--- config.mk ---
export PLATFORM = ihp-sg13g2
export DESIGN_NAME = csa_seq_ctrl
export DESIGN_NICKNAME = d
export VERILOG_FILES = /design/src/rtl/csa_seq_ctrl.sv
export SDC_FILE = /design/constraint.sdc
export NUM_CORES = 1
export LEC_CHECK = 0
export BUFFER_PORTS_ARGS = -buffer_cell sg13g2_buf_2
export CORE_MARGIN = 25
export CORE_UTILIZATION = 37
export DETAILED_ROUTE_END_ITERATION = 10
export PLACE_DENSITY_LB_ADDON = 0.3
export REMOVE_ABC_BUFFERS = 1
export SETUP_SLACK_MARGIN = 0.05
export SLEW_MARGIN = 20
export SYNTH_ARGS = -nofsm -noshare
export SYNTH_HDL_FRONTEND = slang
export SYNTH_SLANG_ARGS = --single-unit
export TNS_END_PERCENT = 30
--- constraint.sdc ---
create_clock -name clk -period 1.2 [get_ports clk]
set_input_delay 0 -clock clk [delete_from_list [all_inputs] [get_ports clk]]
set_output_delay 0 -clock clk [all_outputs]
set_load 0.03 [all_outputs]
--- src/rtl/csa_seq_ctrl.sv ---
// rtl/csa_seq_ctrl.sv - chunk-serial wide adder around one narrow CSA; optional subtract via CSA_SEQ_SUB_EN

// Narrow chunk adder: {co,sum} = a + b + ci
module CSA #(
  parameter int N = 3
) (
  input  logic [N-1:0] a,
  input  logic [N-1:0] b,
  input  logic         ci,
  output logic [N-1:0] sum,
  output logic         co
);
  assign {co, sum} = {1'b0, a} + {1'b0, b} + {{N{1'b0}}, ci};
endmodule

module csa_seq_ctrl #(
  parameter int N      = 3,
  parameter int CHUNKS = 4
) (
  input  logic                clk,
  input  logic                rst_n,
  input  logic                start,
  input  logic [N*CHUNKS-1:0] a,
  input  logic [N*CHUNKS-1:0] b,
  input  logic                ci,
`ifdef CSA_SEQ_SUB_EN
  input  logic                sub,
`endif
  output logic                busy,
  output logic                done,
  output logic [N*CHUNKS-1:0] sum,
  output logic                co
);
  localparam int W  = N * CHUNKS;
  localparam int IW = $clog2(CHUNKS);
  localparam logic [IW-1:0] LAST_IDX = IW'(CHUNKS - 1);

  typedef enum logic [1:0] {
    S_IDLE = 2'd0,
    S_RUN  = 2'd1,
    S_DONE = 2'd2
  } state_t;

  state_t          state_q, state_d;
  logic [IW-1:0]   idx_q, idx_d;
  logic            carry_q, carry_d;
  logic [W-1:0]    opa_q, opa_d;
  logic [W-1:0]    opb_q, opb_d;
  logic [W-1:0]    acc_q, acc_d;
  logic [W-1:0]    sum_q, sum_d;
  logic            co_q, co_d;
  logic            busy_q, busy_d;
  logic            done_q, done_d;

  logic [N-1:0]    csa_a, csa_b, csa_sum;
  logic            csa_co;
  logic            accept;

  // Operand chunk selected by the current index; the only carry path between chunks is carry_q
  assign csa_a = opa_q[idx_q*N +: N];
  assign csa_b = opb_q[idx_q*N +: N];

  CSA #(.N(N)) u_csa (
    .a   (csa_a),
    .b   (csa_b),
    .ci  (carry_q),
    .sum (csa_sum),
    .co  (csa_co)
  );

  assign accept = start && (state_q == S_IDLE || state_q == S_DONE);

  // Next-state: accept latches operands, RUN steps one chunk per cycle, DONE pulses for one cycle
  always_comb begin
    state_d = state_q;
    idx_d   = idx_q;
    carry_d = carry_q;
    opa_d   = opa_q;
    opb_d   = opb_q;
    acc_d   = acc_q;
    sum_d   = sum_q;
    co_d    = co_q;

    if (accept) begin
      opa_d   = a;
`ifdef CSA_SEQ_SUB_EN
      opb_d   = sub ? ~b : b;
      carry_d = sub ? 1'b1 : ci;
`else
      opb_d   = b;
      carry_d = ci;
`endif
      idx_d   = '0;
      state_d = S_RUN;
    end else begin
      case (state_q)
        S_RUN: begin
          acc_d[idx_q*N +: N] = csa_sum;
          carry_d = csa_co;
          idx_d   = idx_q + 1'b1;
          if (idx_q == LAST_IDX) begin
            sum_d   = acc_d;
            co_d    = csa_co;
            idx_d   = '0;
            state_d = S_DONE;
          end
        end
        S_DONE:  state_d = S_IDLE;
        default: state_d = S_IDLE;
      endcase
    end

    busy_d = (state_d == S_RUN);
    done_d = (state_d == S_DONE);
  end

  // All state and outputs registered; asynchronous reset discards any in-flight add
  always_ff @(posedge clk or negedge rst_n) begin
    if (!rst_n) begin
      state_q <= S_IDLE;
      idx_q   <= '0;
      carry_q <= 1'b0;
      opa_q   <= '0;
      opb_q   <= '0;
      acc_q   <= '0;
      sum_q   <= '0;
      co_q    <= 1'b0;
      busy_q  <= 1'b0;
      done_q  <= 1'b0;
    end else begin
      state_q <= state_d;
      idx_q   <= idx_d;
      carry_q <= carry_d;
      opa_q   <= opa_d;
      opb_q   <= opb_d;
      acc_q   <= acc_d;
      sum_q   <= sum_d;
      co_q    <= co_d;
      busy_q  <= busy_d;
      done_q  <= done_d;
    end
  end

  assign busy = busy_q;
  assign done = done_q;
  assign sum  = sum_q;
  assign co   = co_q;
endmodule
==> results of run 1 <==
[worst max-delay path, delay by kind of cell (launching register included)]
family | cells | cell delay (ns)
AOI/OAI and AO/OA | 3 | 0.33
xor gates and xnor gates | 1 | 0.16
buffers and inverters | 1 | 0.09
DFF | 1 | 0.22
muxes | 1 | 0.24
[cells in the mapped netlist (all sizes together), types with 3 or more instances]
cell type	count
dfrbpq	51
nand2b	3
a21o	3
o21ai	9
mux4	6
nor2	3
buf	8
nand2	6
a21oi	4
xnor2	4
mux2	41
[cell usage in the layout, fill, tap and decap left out, drive strengths merged]
cell type / n
buf: 80
dfrbpq: 51
mux2: 41
dlygate4sd3: 26
o21ai: 9
inv: 7
mux4: 6
nand2: 6
xnor2: 4
a21oi: 4
a21o: 3
nand2b: 3
nor2: 3
nor2b: 2
xor2: 2
and2: 2
a22oi: 2
or2: 2
nand3: 1
nand3b: 1
nor3: 1
[routing by layer]
layer	global-route usage, %	vias up	routed length (um)
Metal5	0	-	0
Metal2	9.92	634	3560
Metal3	6.89	6	3160
Metal1	-	794	-
Metal4	0	0	18
[path summary, 6_finish.rpt]
check	cells past startpoint	to	slack (ns)
worst max register to register	6	acc_q[2]$_DFFE_PN0P_	0.03
worst max-delay path	6	acc_q[2]$_DFFE_PN0P_	0.03
min in group clk	2	acc_q[5]$_DFFE_PN0P_	0.28
max in group asynchronous	3	opb_q[2]$_DFFE_PN0P_	0.77
worst min register to register	2	acc_q[5]$_DFFE_PN0P_	0.28
worst min-delay path	2	opa_q[6]$_DFFE_PN0P_	0.11
[logic make-up (layout without fill, tap and decap cells)]
logic type,Yosys count,after routing,share of synthesized area (%)
AOI/OAI and AO/OA,18,18,4.56
xor gates and xnor gates,6,6,2.17
buffers and inverters,10,113,2.39
DFF,51,51,62.2
muxes,47,47,24.2
and+or+nand+nor,21,21,4.43
[power groups by stage]
stage | clock network, mW | registers (mW) | logic (mW)
after detailed placement | 0 | 3.82 | 2.49
after global routing | 0.738 | 3.87 | 2.98
after floorplan | 0 | 3.97 | 1.60
after global placement | 0 | 3.82 | 2.46
final | 0.642 | 3.78 | 2.71
after CTS | 0.666 | 3.80 | 2.68
[through the flow]
stage	worst slack (ns)	std cells	power, mW
floorplan	-0.318	145	5.57
global placement	0.0213	209	6.27
detailed placement	-0.0311	209	6.31
CTS	0.0235	255	7.15
global route	-0.0760	256	7.59
finish	0.0325	256	7.13
[repair_timing]
action / in CTS / in global routing
resized for setup: 6 / 3
hold buffers: 26 / 0
setup buffers: 6 / 1
hold endpoints to repair: 26 / 0
pin swaps: 9 / 6
endpoints found under the setup margin: 22 / 23
[flip-flops by register name, indices dropped and copies added, names as in the netlist]
signal and flops:
sum 12, co 1, done 1, opa_q 12, carry_q 1, opb_q 12
state_q 1, idx_q 2, acc_q 9
[cell type report]
| type | count | area (um^2) |
|---|---|---|
| Clock inverter | 5 | 27.2 |
| Inverter | 2 | 10.9 |
| Clock buffer | 9 | 131 |
| Multi-Input combinational cell | 92 | 1430 |
| Fill cell | 592 | 5390 |
| Sequential cell | 51 | 2500 |
| Timing Repair Buffer | 97 | 1090 |
==> results_dict.tcl, run 1 <==
set metrics [dict create \
    status "completed" \
    cp.required_ns 1.30 \
    clockRootBuffer "buf_4" \
    p_sw_share_pct 26.5 \
    cp_cell_sequence "buf_8 -> mux4_1 -> a22oi_1 -> a21oi_2 -> xnor2_1 -> o21ai_1" \
    fin_skew_ns 0.00414 \
    io_pins 43 \
    place_congestion 0.496 \
    fin_nets 281 \
    drive_gt1_share_pct 25.4 \
    area_growth_pct 29.2 \
    crit_type "reg2reg" \
    synthCells 153 \
    clockBufferDepth 2 \
    initial_core_util_pct 37.9 \
    ant_nets 0 \
    dieWidth_um 154 \
    cap_violations 0 \
    yosysWarnings 1 \
    stdcell_area_um2 5190 \
    synth_top_cell_by_area "dfrbpq_1" \
    drtIter0Drc 58 \
    combPwrFrac_pct 38.0 \
    worst-path-max-fanout 4 \
    cts_made_buffers 9 \
    place_area_um2 4510 \
    powerDensity_nw_per_um2 1370 \
    port_buffers 42 \
    cts_tree "built" \
    grtUsageTotal_pct 4.12 \
    htree_levels 3 \
    slew_violations 0 \
    crit_arrival_ns 1.27 \
    clock.fmax_mhz 857 \
    ir_drop_mv 9.65 \
    hpwl_um 5090 \
    rsz0062_at_grt "true" \
    die_h_um 154 \
    hold_ws_ns 0.114 \
    synth_top_cells_by_area "dfrbpq_1, mux2_1, mux4_1, o21ai_1, xnor2_1" \
    internal-power_mw 5.24 \
    synth-seq-cells 51 \
    avgSynthCellArea_um2 26.2 \
    nWellTaps 0 \
    crit_path_max_incr_delay_ns 0.24 \
    tightest_slew_ns 0.234 \
    synthFlopType "dfrbpq_1" \
    diodes 0 \
    crit_start "idx_q[1]$_DFFE_PN0P_" \
    vias 1434 \
    avgViaCountPerCell 5.60 \
    grt_pass1_wl_um 10700 \
    detail_route.wl_per_cell_um 26.3 \
    antenna_found_initial 0 \
    final_hold_viol_count 0 \
    rows 27 \
    final_core_util_pct 49.0 \
    fanout_violations 0 \
    clockPowerShare_pct 9.0 \
    cts.clk_slew.worst_paths_ns 0.05 \
    synth_top_cell_area_share_pct 62.2 \
    wl_um 6740 \
    post_synth_num_cell_types 24 \
    end_kind "flip-flop" \
    p_seq_share_pct 53.0 \
    hp-class "in2async" \
    design.core.area_um2 10600 \
    cp_slowest_cell "mux4_1" \
    ys_seq_area_share_pct 62.2 \
    insertion_delay_ns 0.23 \
    setup_tns_ns 0 \
    slew_headroom_pct 90.7 \
    cts_sinks 51 \
    fin_crit_sh_pct 97.3 \
    start_kind "flip-flop" \
    die_area_um2 23800 \
    drc 0 \
    grt_pass1_vias 1654 \
    syn_area_um2 4020 \
    overflow 0 \
    timing.final.crit_period_ns 1.17 \
    finalSetupViolations 0 \
    p_leak_nw 376 \
    r2r-start "idx_q[1]$_DFFE_PN0P_" \
    netSwitchingPower_mw 1.89 \
    grt_max_degree 9 \
    drt_pass1_iterations 4 \
]
Power figures use the tool's default switching activity.
==> run 2: changes to the inputs <==
--- a/config.mk
+++ b/config.mk
@@ -15,5 +15,6 @@
 export SLEW_MARGIN = 20
 export SYNTH_ARGS = -nofsm -noshare
 export SYNTH_HDL_FRONTEND = slang
+export SYNTH_HIERARCHICAL = 1
 export SYNTH_SLANG_ARGS = --single-unit
 export TNS_END_PERCENT = 30
==> results_dict.tcl, run 2 <==
set metrics [dict create \
    final_cell_mix "dfrbpq_1, buf_2, mux2_1" \
    synthCells 149 \
    end_kind "flip-flop" \
    place_congestion 0.509 \
    ir_drop_mv 12.5 \
    port_buffers 42 \
    drtIter0Drc 46 \
    grt_max_degree 9 \
    placed_cells 207 \
    grt_util_metal3_pct 6.42 \
    drive_gt1_share_pct 29.7 \
    metal2_usage_pct 9.18 \
    crit_type "reg2reg" \
    avgSynthCellArea_um2 27.6 \
    synth_xor_area_share_pct 2.12 \
    synthFlopType "dfrbpq_1" \
    die_h_um 155 \
    start_kind "flip-flop" \
    fin_skew_ns 0.00384 \
    fin_nets 274 \
    powerDensity_nw_per_um2 1370 \
    antenna_found_initial 0 \
    detail_route.wl_per_cell_um 25.9 \
    cp.required_ns 1.31 \
    drc 0 \
    synth.most_common_cell "dfrbpq_1" \
    cts_sinks 51 \
    synth_top_cells_by_area "dfrbpq_1, mux2_1, mux4_1, mux2_2, xnor2_1" \
    clockRootBuffer "buf_4" \
    initial_core_util_pct 38.5 \
    synth_comb_area_leader "multiplexers" \
    die_area_um2 24200 \
    grt_util_metal4_pct 0 \
    p_leak_nw 386 \
    synth_top_cell_area_share_pct 60.8 \
    synth_top_cell_by_area "dfrbpq_1" \
    cp_cell_sequence "mux4_1 -> a21oi_2 -> o21ai_1 -> nand2b_2 -> buf_1 -> a21oi_2 -> o21ai_1 -> a21oi_1" \
    insertion_delay_ns 0.23 \
    grtUsageTotal_pct 3.82 \
    syn_area_um2 4110 \
    drt_pass1_iterations 4 \
    worst-path-max-fanout 3 \
    place_area_um2 4550 \
    ant_nets 0 \
    n_fill_cell 591 \
    dieWidth_um 155 \
    rows 27 \
    crit_arrival_ns 1.29 \
    synth_compound_area_share_pct 2.74 \
    timing.final.crit_period_ns 1.18 \
    fanout_violations 0 \
    grt_pass1_wl_um 9960 \
    wl_um 6440 \
    crit_path_max_incr_delay_ns 0.25 \
    fin_crit_sh_pct 98.0 \
    synth_simple_gate_area_share_pct 4.24 \
    grt.busiest_layer "Metal2" \
    rsz0062_at_grt "true" \
    hpwl_um 5030 \
    io_pins 43 \
    avgViaCountPerCell 5.47 \
    final_common_cell "dfrbpq_1" \
    synth-seq-cells 51 \
    slew_violations 0 \
    grt_pass1_vias 1539 \
    cp_slowest_cell "mux4_1" \
    cts_tree "built" \
    cts.clk_slew.worst_paths_ns 0.05 \
    nWellTaps 0 \
    ys_seq_area_share_pct 60.8 \
    post_synth_num_cell_types 26 \
    htree_levels 3 \
    area_growth_pct 25.4 \
    tightest_slew_ns 0.238 \
    clock.fmax_mhz 850 \
    design.core.area_um2 10700 \
    hp-class "in2reg" \
    status "completed" \
    stdcell_area_um2 5160 \
    finalSetupViolations 0 \
    overflow 0 \
    yosysWarnings 4 \
    cap_violations 0 \
    vias 1362 \
    rrSetupSlack_ns 0.02 \
    stdcell_count 249 \
    synth_top_cells_by_count "dfrbpq_1, mux2_1, mux2_2" \
    synth.area.mux_share_pct 26.6 \
    final_hold_viol_count 0 \
    clockBufferDepth 2 \
    diodes 0 \
    slew_headroom_pct 90.5 \
    cts_made_buffers 9 \
]
[run 2: cell count changes after synthesis, sizes merged, moves of 2 or more]
| cell | previous run | this run |
|---|---|---|
| nor2 | 3 | 6 |
| o21ai | 9 | 3 |
| mux2 | 41 | 47 |
| a21oi | 4 | 6 |
| nand2 | 6 | 2 |
| and2 | 2 | 0 |
| a22oi | 2 | 0 |
[run 2: final cells by class]
| type | count | area (um^2) | share of cell area (%) |
|---|---|---|---|
| clock buffer | 9 | 131 | 2.53 |
| sequential | 51 | 2500 | 48.5 |
| timing repair buffer | 93 | 1000 | 19.5 |
| inverter | 2 | 16.3 | 0.317 |
| multi-input combinational | 89 | 1480 | 28.6 |
| clock inverter | 5 | 27.2 | 0.528 |
[run 2: where the power goes]
group | internal, mW | switching (mW) | total, mW
sequential | 3.50 | 0.329 | 3.83
clock | 0.289 | 0.358 | 0.648
combinational | 1.46 | 1.13 | 2.59
[run 2: final timing paths]
kind / startpoint / to / cells past startpoint
worst max-delay path: idx_q[1]$_DFFE_PN0P_ / carry_q$_DFFE_PN0P_ / 8
worst min-delay path: ci / carry_q$_DFFE_PN0P_ / 4
worst max register to register: idx_q[1]$_DFFE_PN0P_ / carry_q$_DFFE_PN0P_ / 8
worst min register to register: sum[7]$_DFFE_PN0P_ / sum[7]$_DFFE_PN0P_ / 1
max in group asynchronous: rst_n / opa_q[0]$_DFFE_PN0P_ / 4
min in group asynchronous: rst_n / opb_q[5]$_DFFE_PN0P_ / 2
[run 2: timing repair]
item | in CTS | in global routing
endpoints found under the hold margin | 24 | 5
resized for setup | 3 | 3
setup buffers | 0 | 3
pin swaps | 1 | 5
endpoints found under the setup margin | 19 | 21
hold buffers | 24 | 1
[run 2: critical path: cells and delay by family (launching register included)]
kind,cells,cell delay (ns)
DFF,1,0.21
muxes,1,0.25
AOI/OAI and AO/OA,5,0.43
and+or+nand+nor,1,0.08
buffers and inverters,1,0.08
[run 2: logic make-up after synthesis]
kind of cell	count (synthesis)
AOI/OAI and AO/OA	11
and+or+nand+nor	19
DFF	51
xor gates and xnor gates	6
buffers and inverters	9
muxes	53
[run 2: layer usage]
| layer | wire, um | vias up |
|---|---|---|
| Metal1 | - | 784 |
| Metal2 | 3430 | 570 |
| Metal3 | 2980 | 8 |
| Metal4 | 32 | 0 |
| Metal5 | 0 | - |
[run 2: per-stage QoR]
stage / setup TNS (ns) / util (%) / hold slack, ns / power (mW) / setup slack, ns
floorplan: -8.14 / - / 0.0970 / 5.71 / -0.320
global placement: -0.0295 / 42.6 / 0.191 / 6.37 / -0.00891
detailed placement: -0.242 / 42.6 / 0.189 / 6.38 / -0.0512
CTS: -0.000872 / 47.8 / 0.000223 / 7.08 / -0.000872
global route: -0.724 / 48.3 / 0.0361 / 7.53 / -0.0944
finish: 0 / 48.3 / 0.0424 / 7.07 / 0.0241
==> run 3: changes to the inputs <==
==> constraint.sdc (replaced) <==
create_clock -name clk -period 1 [get_ports clk]
set_input_delay 0 -clock clk [delete_from_list [all_inputs] [get_ports clk]]
set_output_delay 0 -clock clk [all_outputs]
set_load 0.03 [all_outputs]
==> results_dict.tcl, run 3 (synthesis results as in run 2) <==
set metrics [dict create \
    detail_route.wl_per_cell_um 25.4 \
    grt_pass1_wl_um 10600 \
    drive_gt1_share_pct 30.5 \
    rows 27 \
    crit_type "reg2reg" \
    timing.final.ws_setup_ns -0.179 \
    drtIter0Drc 36 \
    cp.required_ns 1.12 \
    crit_arrival_ns 1.30 \
    status "complete, but fails checks" \
    end_kind "flip-flop" \
    cts_made_buffers 9 \
    cap_violations 0 \
    wl_um 6970 \
    hpwl_um 5250 \
    htree_levels 3 \
    drc 0 \
    initial_core_util_pct 38.5 \
    setup_tns_ns -1.85 \
    rsz0062_at_grt "true" \
    wl_metal4_um 91 \
    clockBufferDepth 2 \
    hp-class "in2reg" \
    nWellTaps 0 \
    fin_nets 300 \
    cts.clk_slew.worst_paths_ns 0.05 \
    ir_drop_mv 18.7 \
    stdcell_count 275 \
    routed-wl-metal3_um 3080 \
    io_pins 43 \
    area.sequential_um2 2500 \
    stdcell_area_um2 5470 \
    cp_cell_sequence "buf_8 -> mux4_1 -> a21oi_2 -> o21ai_1 -> a21oi_1 -> a21oi_2 -> o21ai_1 -> a21oi_1" \
    grt_max_degree 9 \
    place_congestion 0.508 \
    cp_slowest_cell "mux4_1" \
    path_delay_family "compound AO/OA/AOI/OAI gates" \
    worst-path-max-fanout 6 \
    grtUsageTotal_pct 4.14 \
    powerDensity_nw_per_um2 1640 \
    final_common_cell "dfrbpq_1" \
    final_cell_mix "dfrbpq_1, buf_2, mux2_1" \
    vias 1479 \
    cts_sinks 51 \
    fanout_violations 0 \
    fin_skew_ns 0.00844 \
    multi_input_area_um2 1480 \
    tightest_slew_ns 0.215 \
    slew_violations 0 \
    fin_crit_sh_pct 118 \
    path_buf_inv 1 \
    p_leak_nw 367 \
    port_buffers 42 \
    start_kind "flip-flop" \
    dieWidth_um 155 \
    wl_metal2_um 3800 \
    timing.final.crit_period_ns 1.18 \
    drt_pass1_iterations 4 \
    slew_headroom_pct 91.4 \
    diodes 0 \
    clockRootBuffer "buf_4" \
    insertion_delay_ns 0.24 \
    die_area_um2 24200 \
    antenna_found_initial 0 \
    area_growth_pct 33.1 \
    die_h_um 155 \
    clock.fmax_mhz 848 \
    place_area_um2 4830 \
    avgViaCountPerCell 5.38 \
    placed_cells 233 \
    violations "setup timing" \
    hold_ws_ns 0.0476 \
    design.core.area_um2 10700 \
    final_hold_viol_count 0 \
    crit_path_max_incr_delay_ns 0.22 \
    cts_tree "built" \
    grt_pass1_vias 1632 \
    ant_nets 0 \
    finalSetupViolations 17 \
    overflow 0 \
    n_fill_cell 587 \
]
-- run 3: worst min-delay path, stage by stage --
cell     delay [ns]
buf_2          0.05
mux2_1         0.08
nor2_1         0.04
a21oi_1        0.05
-- run 3: what timing repair did --
| item | CTS | global route |
|---|---|---|
| setup buffers | 3 | 0 |
| setup endpoints to repair | 23 | 41 |
| endpoints found under the hold margin | 25 | 0 |
| gates cloned | 0 | 0 |
| hold buffers | 25 | 0 |
| pin swaps | 4 | 4 |
| resized for setup | 7 | 5 |
-- run 3: layer usage --
layer	up-vias	GRT usage (%)	share of wire, %
Metal2	644	10.4	54
Metal4	0	0	1.3
Metal3	9	6.55	44
Metal1	826	-	-
Metal5	-	0	0
-- run 3: where the power goes --
group / total, mW / internal [mW] / switching (mW)
clock: 0.788 / 0.346 / 0.442
sequential: 4.54 / 4.20 / 0.346
combinational: 3.66 / 2.11 / 1.55
total: 8.99 / 6.66 / 2.33
-- run 3: worst paths after layout --
path,slack [ns],endpoint,from,cells past startpoint
min reg2reg,0.31,carry_q$_DFFE_PN0P_,busy$_DFF_PN0_,1
min in group asynchronous,0.13,idx_q[1]$_DFFE_PN0P_,rst_n,2
max reg2reg,-0.18,carry_q$_DFFE_PN0P_,idx_q[0]$_DFFE_PN0P_,8
max in group asynchronous,0.67,opb_q[0]$_DFFE_PN0P_,rst_n,3
min,0.05,carry_q$_DFFE_PN0P_,ci,4
max,-0.18,carry_q$_DFFE_PN0P_,idx_q[0]$_DFFE_PN0P_,8
-- run 3: stage by stage --
stage	total power [mW]	util (%)	setup WS, ns
after floorplan	6.86	-	-0.520
after global placement	8.01	45.2	-0.175
after detailed placement	8.02	45.2	-0.218
after CTS	9.05	51.1	-0.173
after global routing	9.54	51.2	-0.261
final	8.99	51.2	-0.179
-- run 3: cell type report --
type / count / area share (%)
Clock inverter: 5 / 0.498
Inverter: 2 / 0.299
Multi-Input combinational cell: 89 / 27.1
Timing Repair Buffer: 119 / 24.0
Clock buffer: 9 / 2.39
Sequential cell: 51 / 45.7
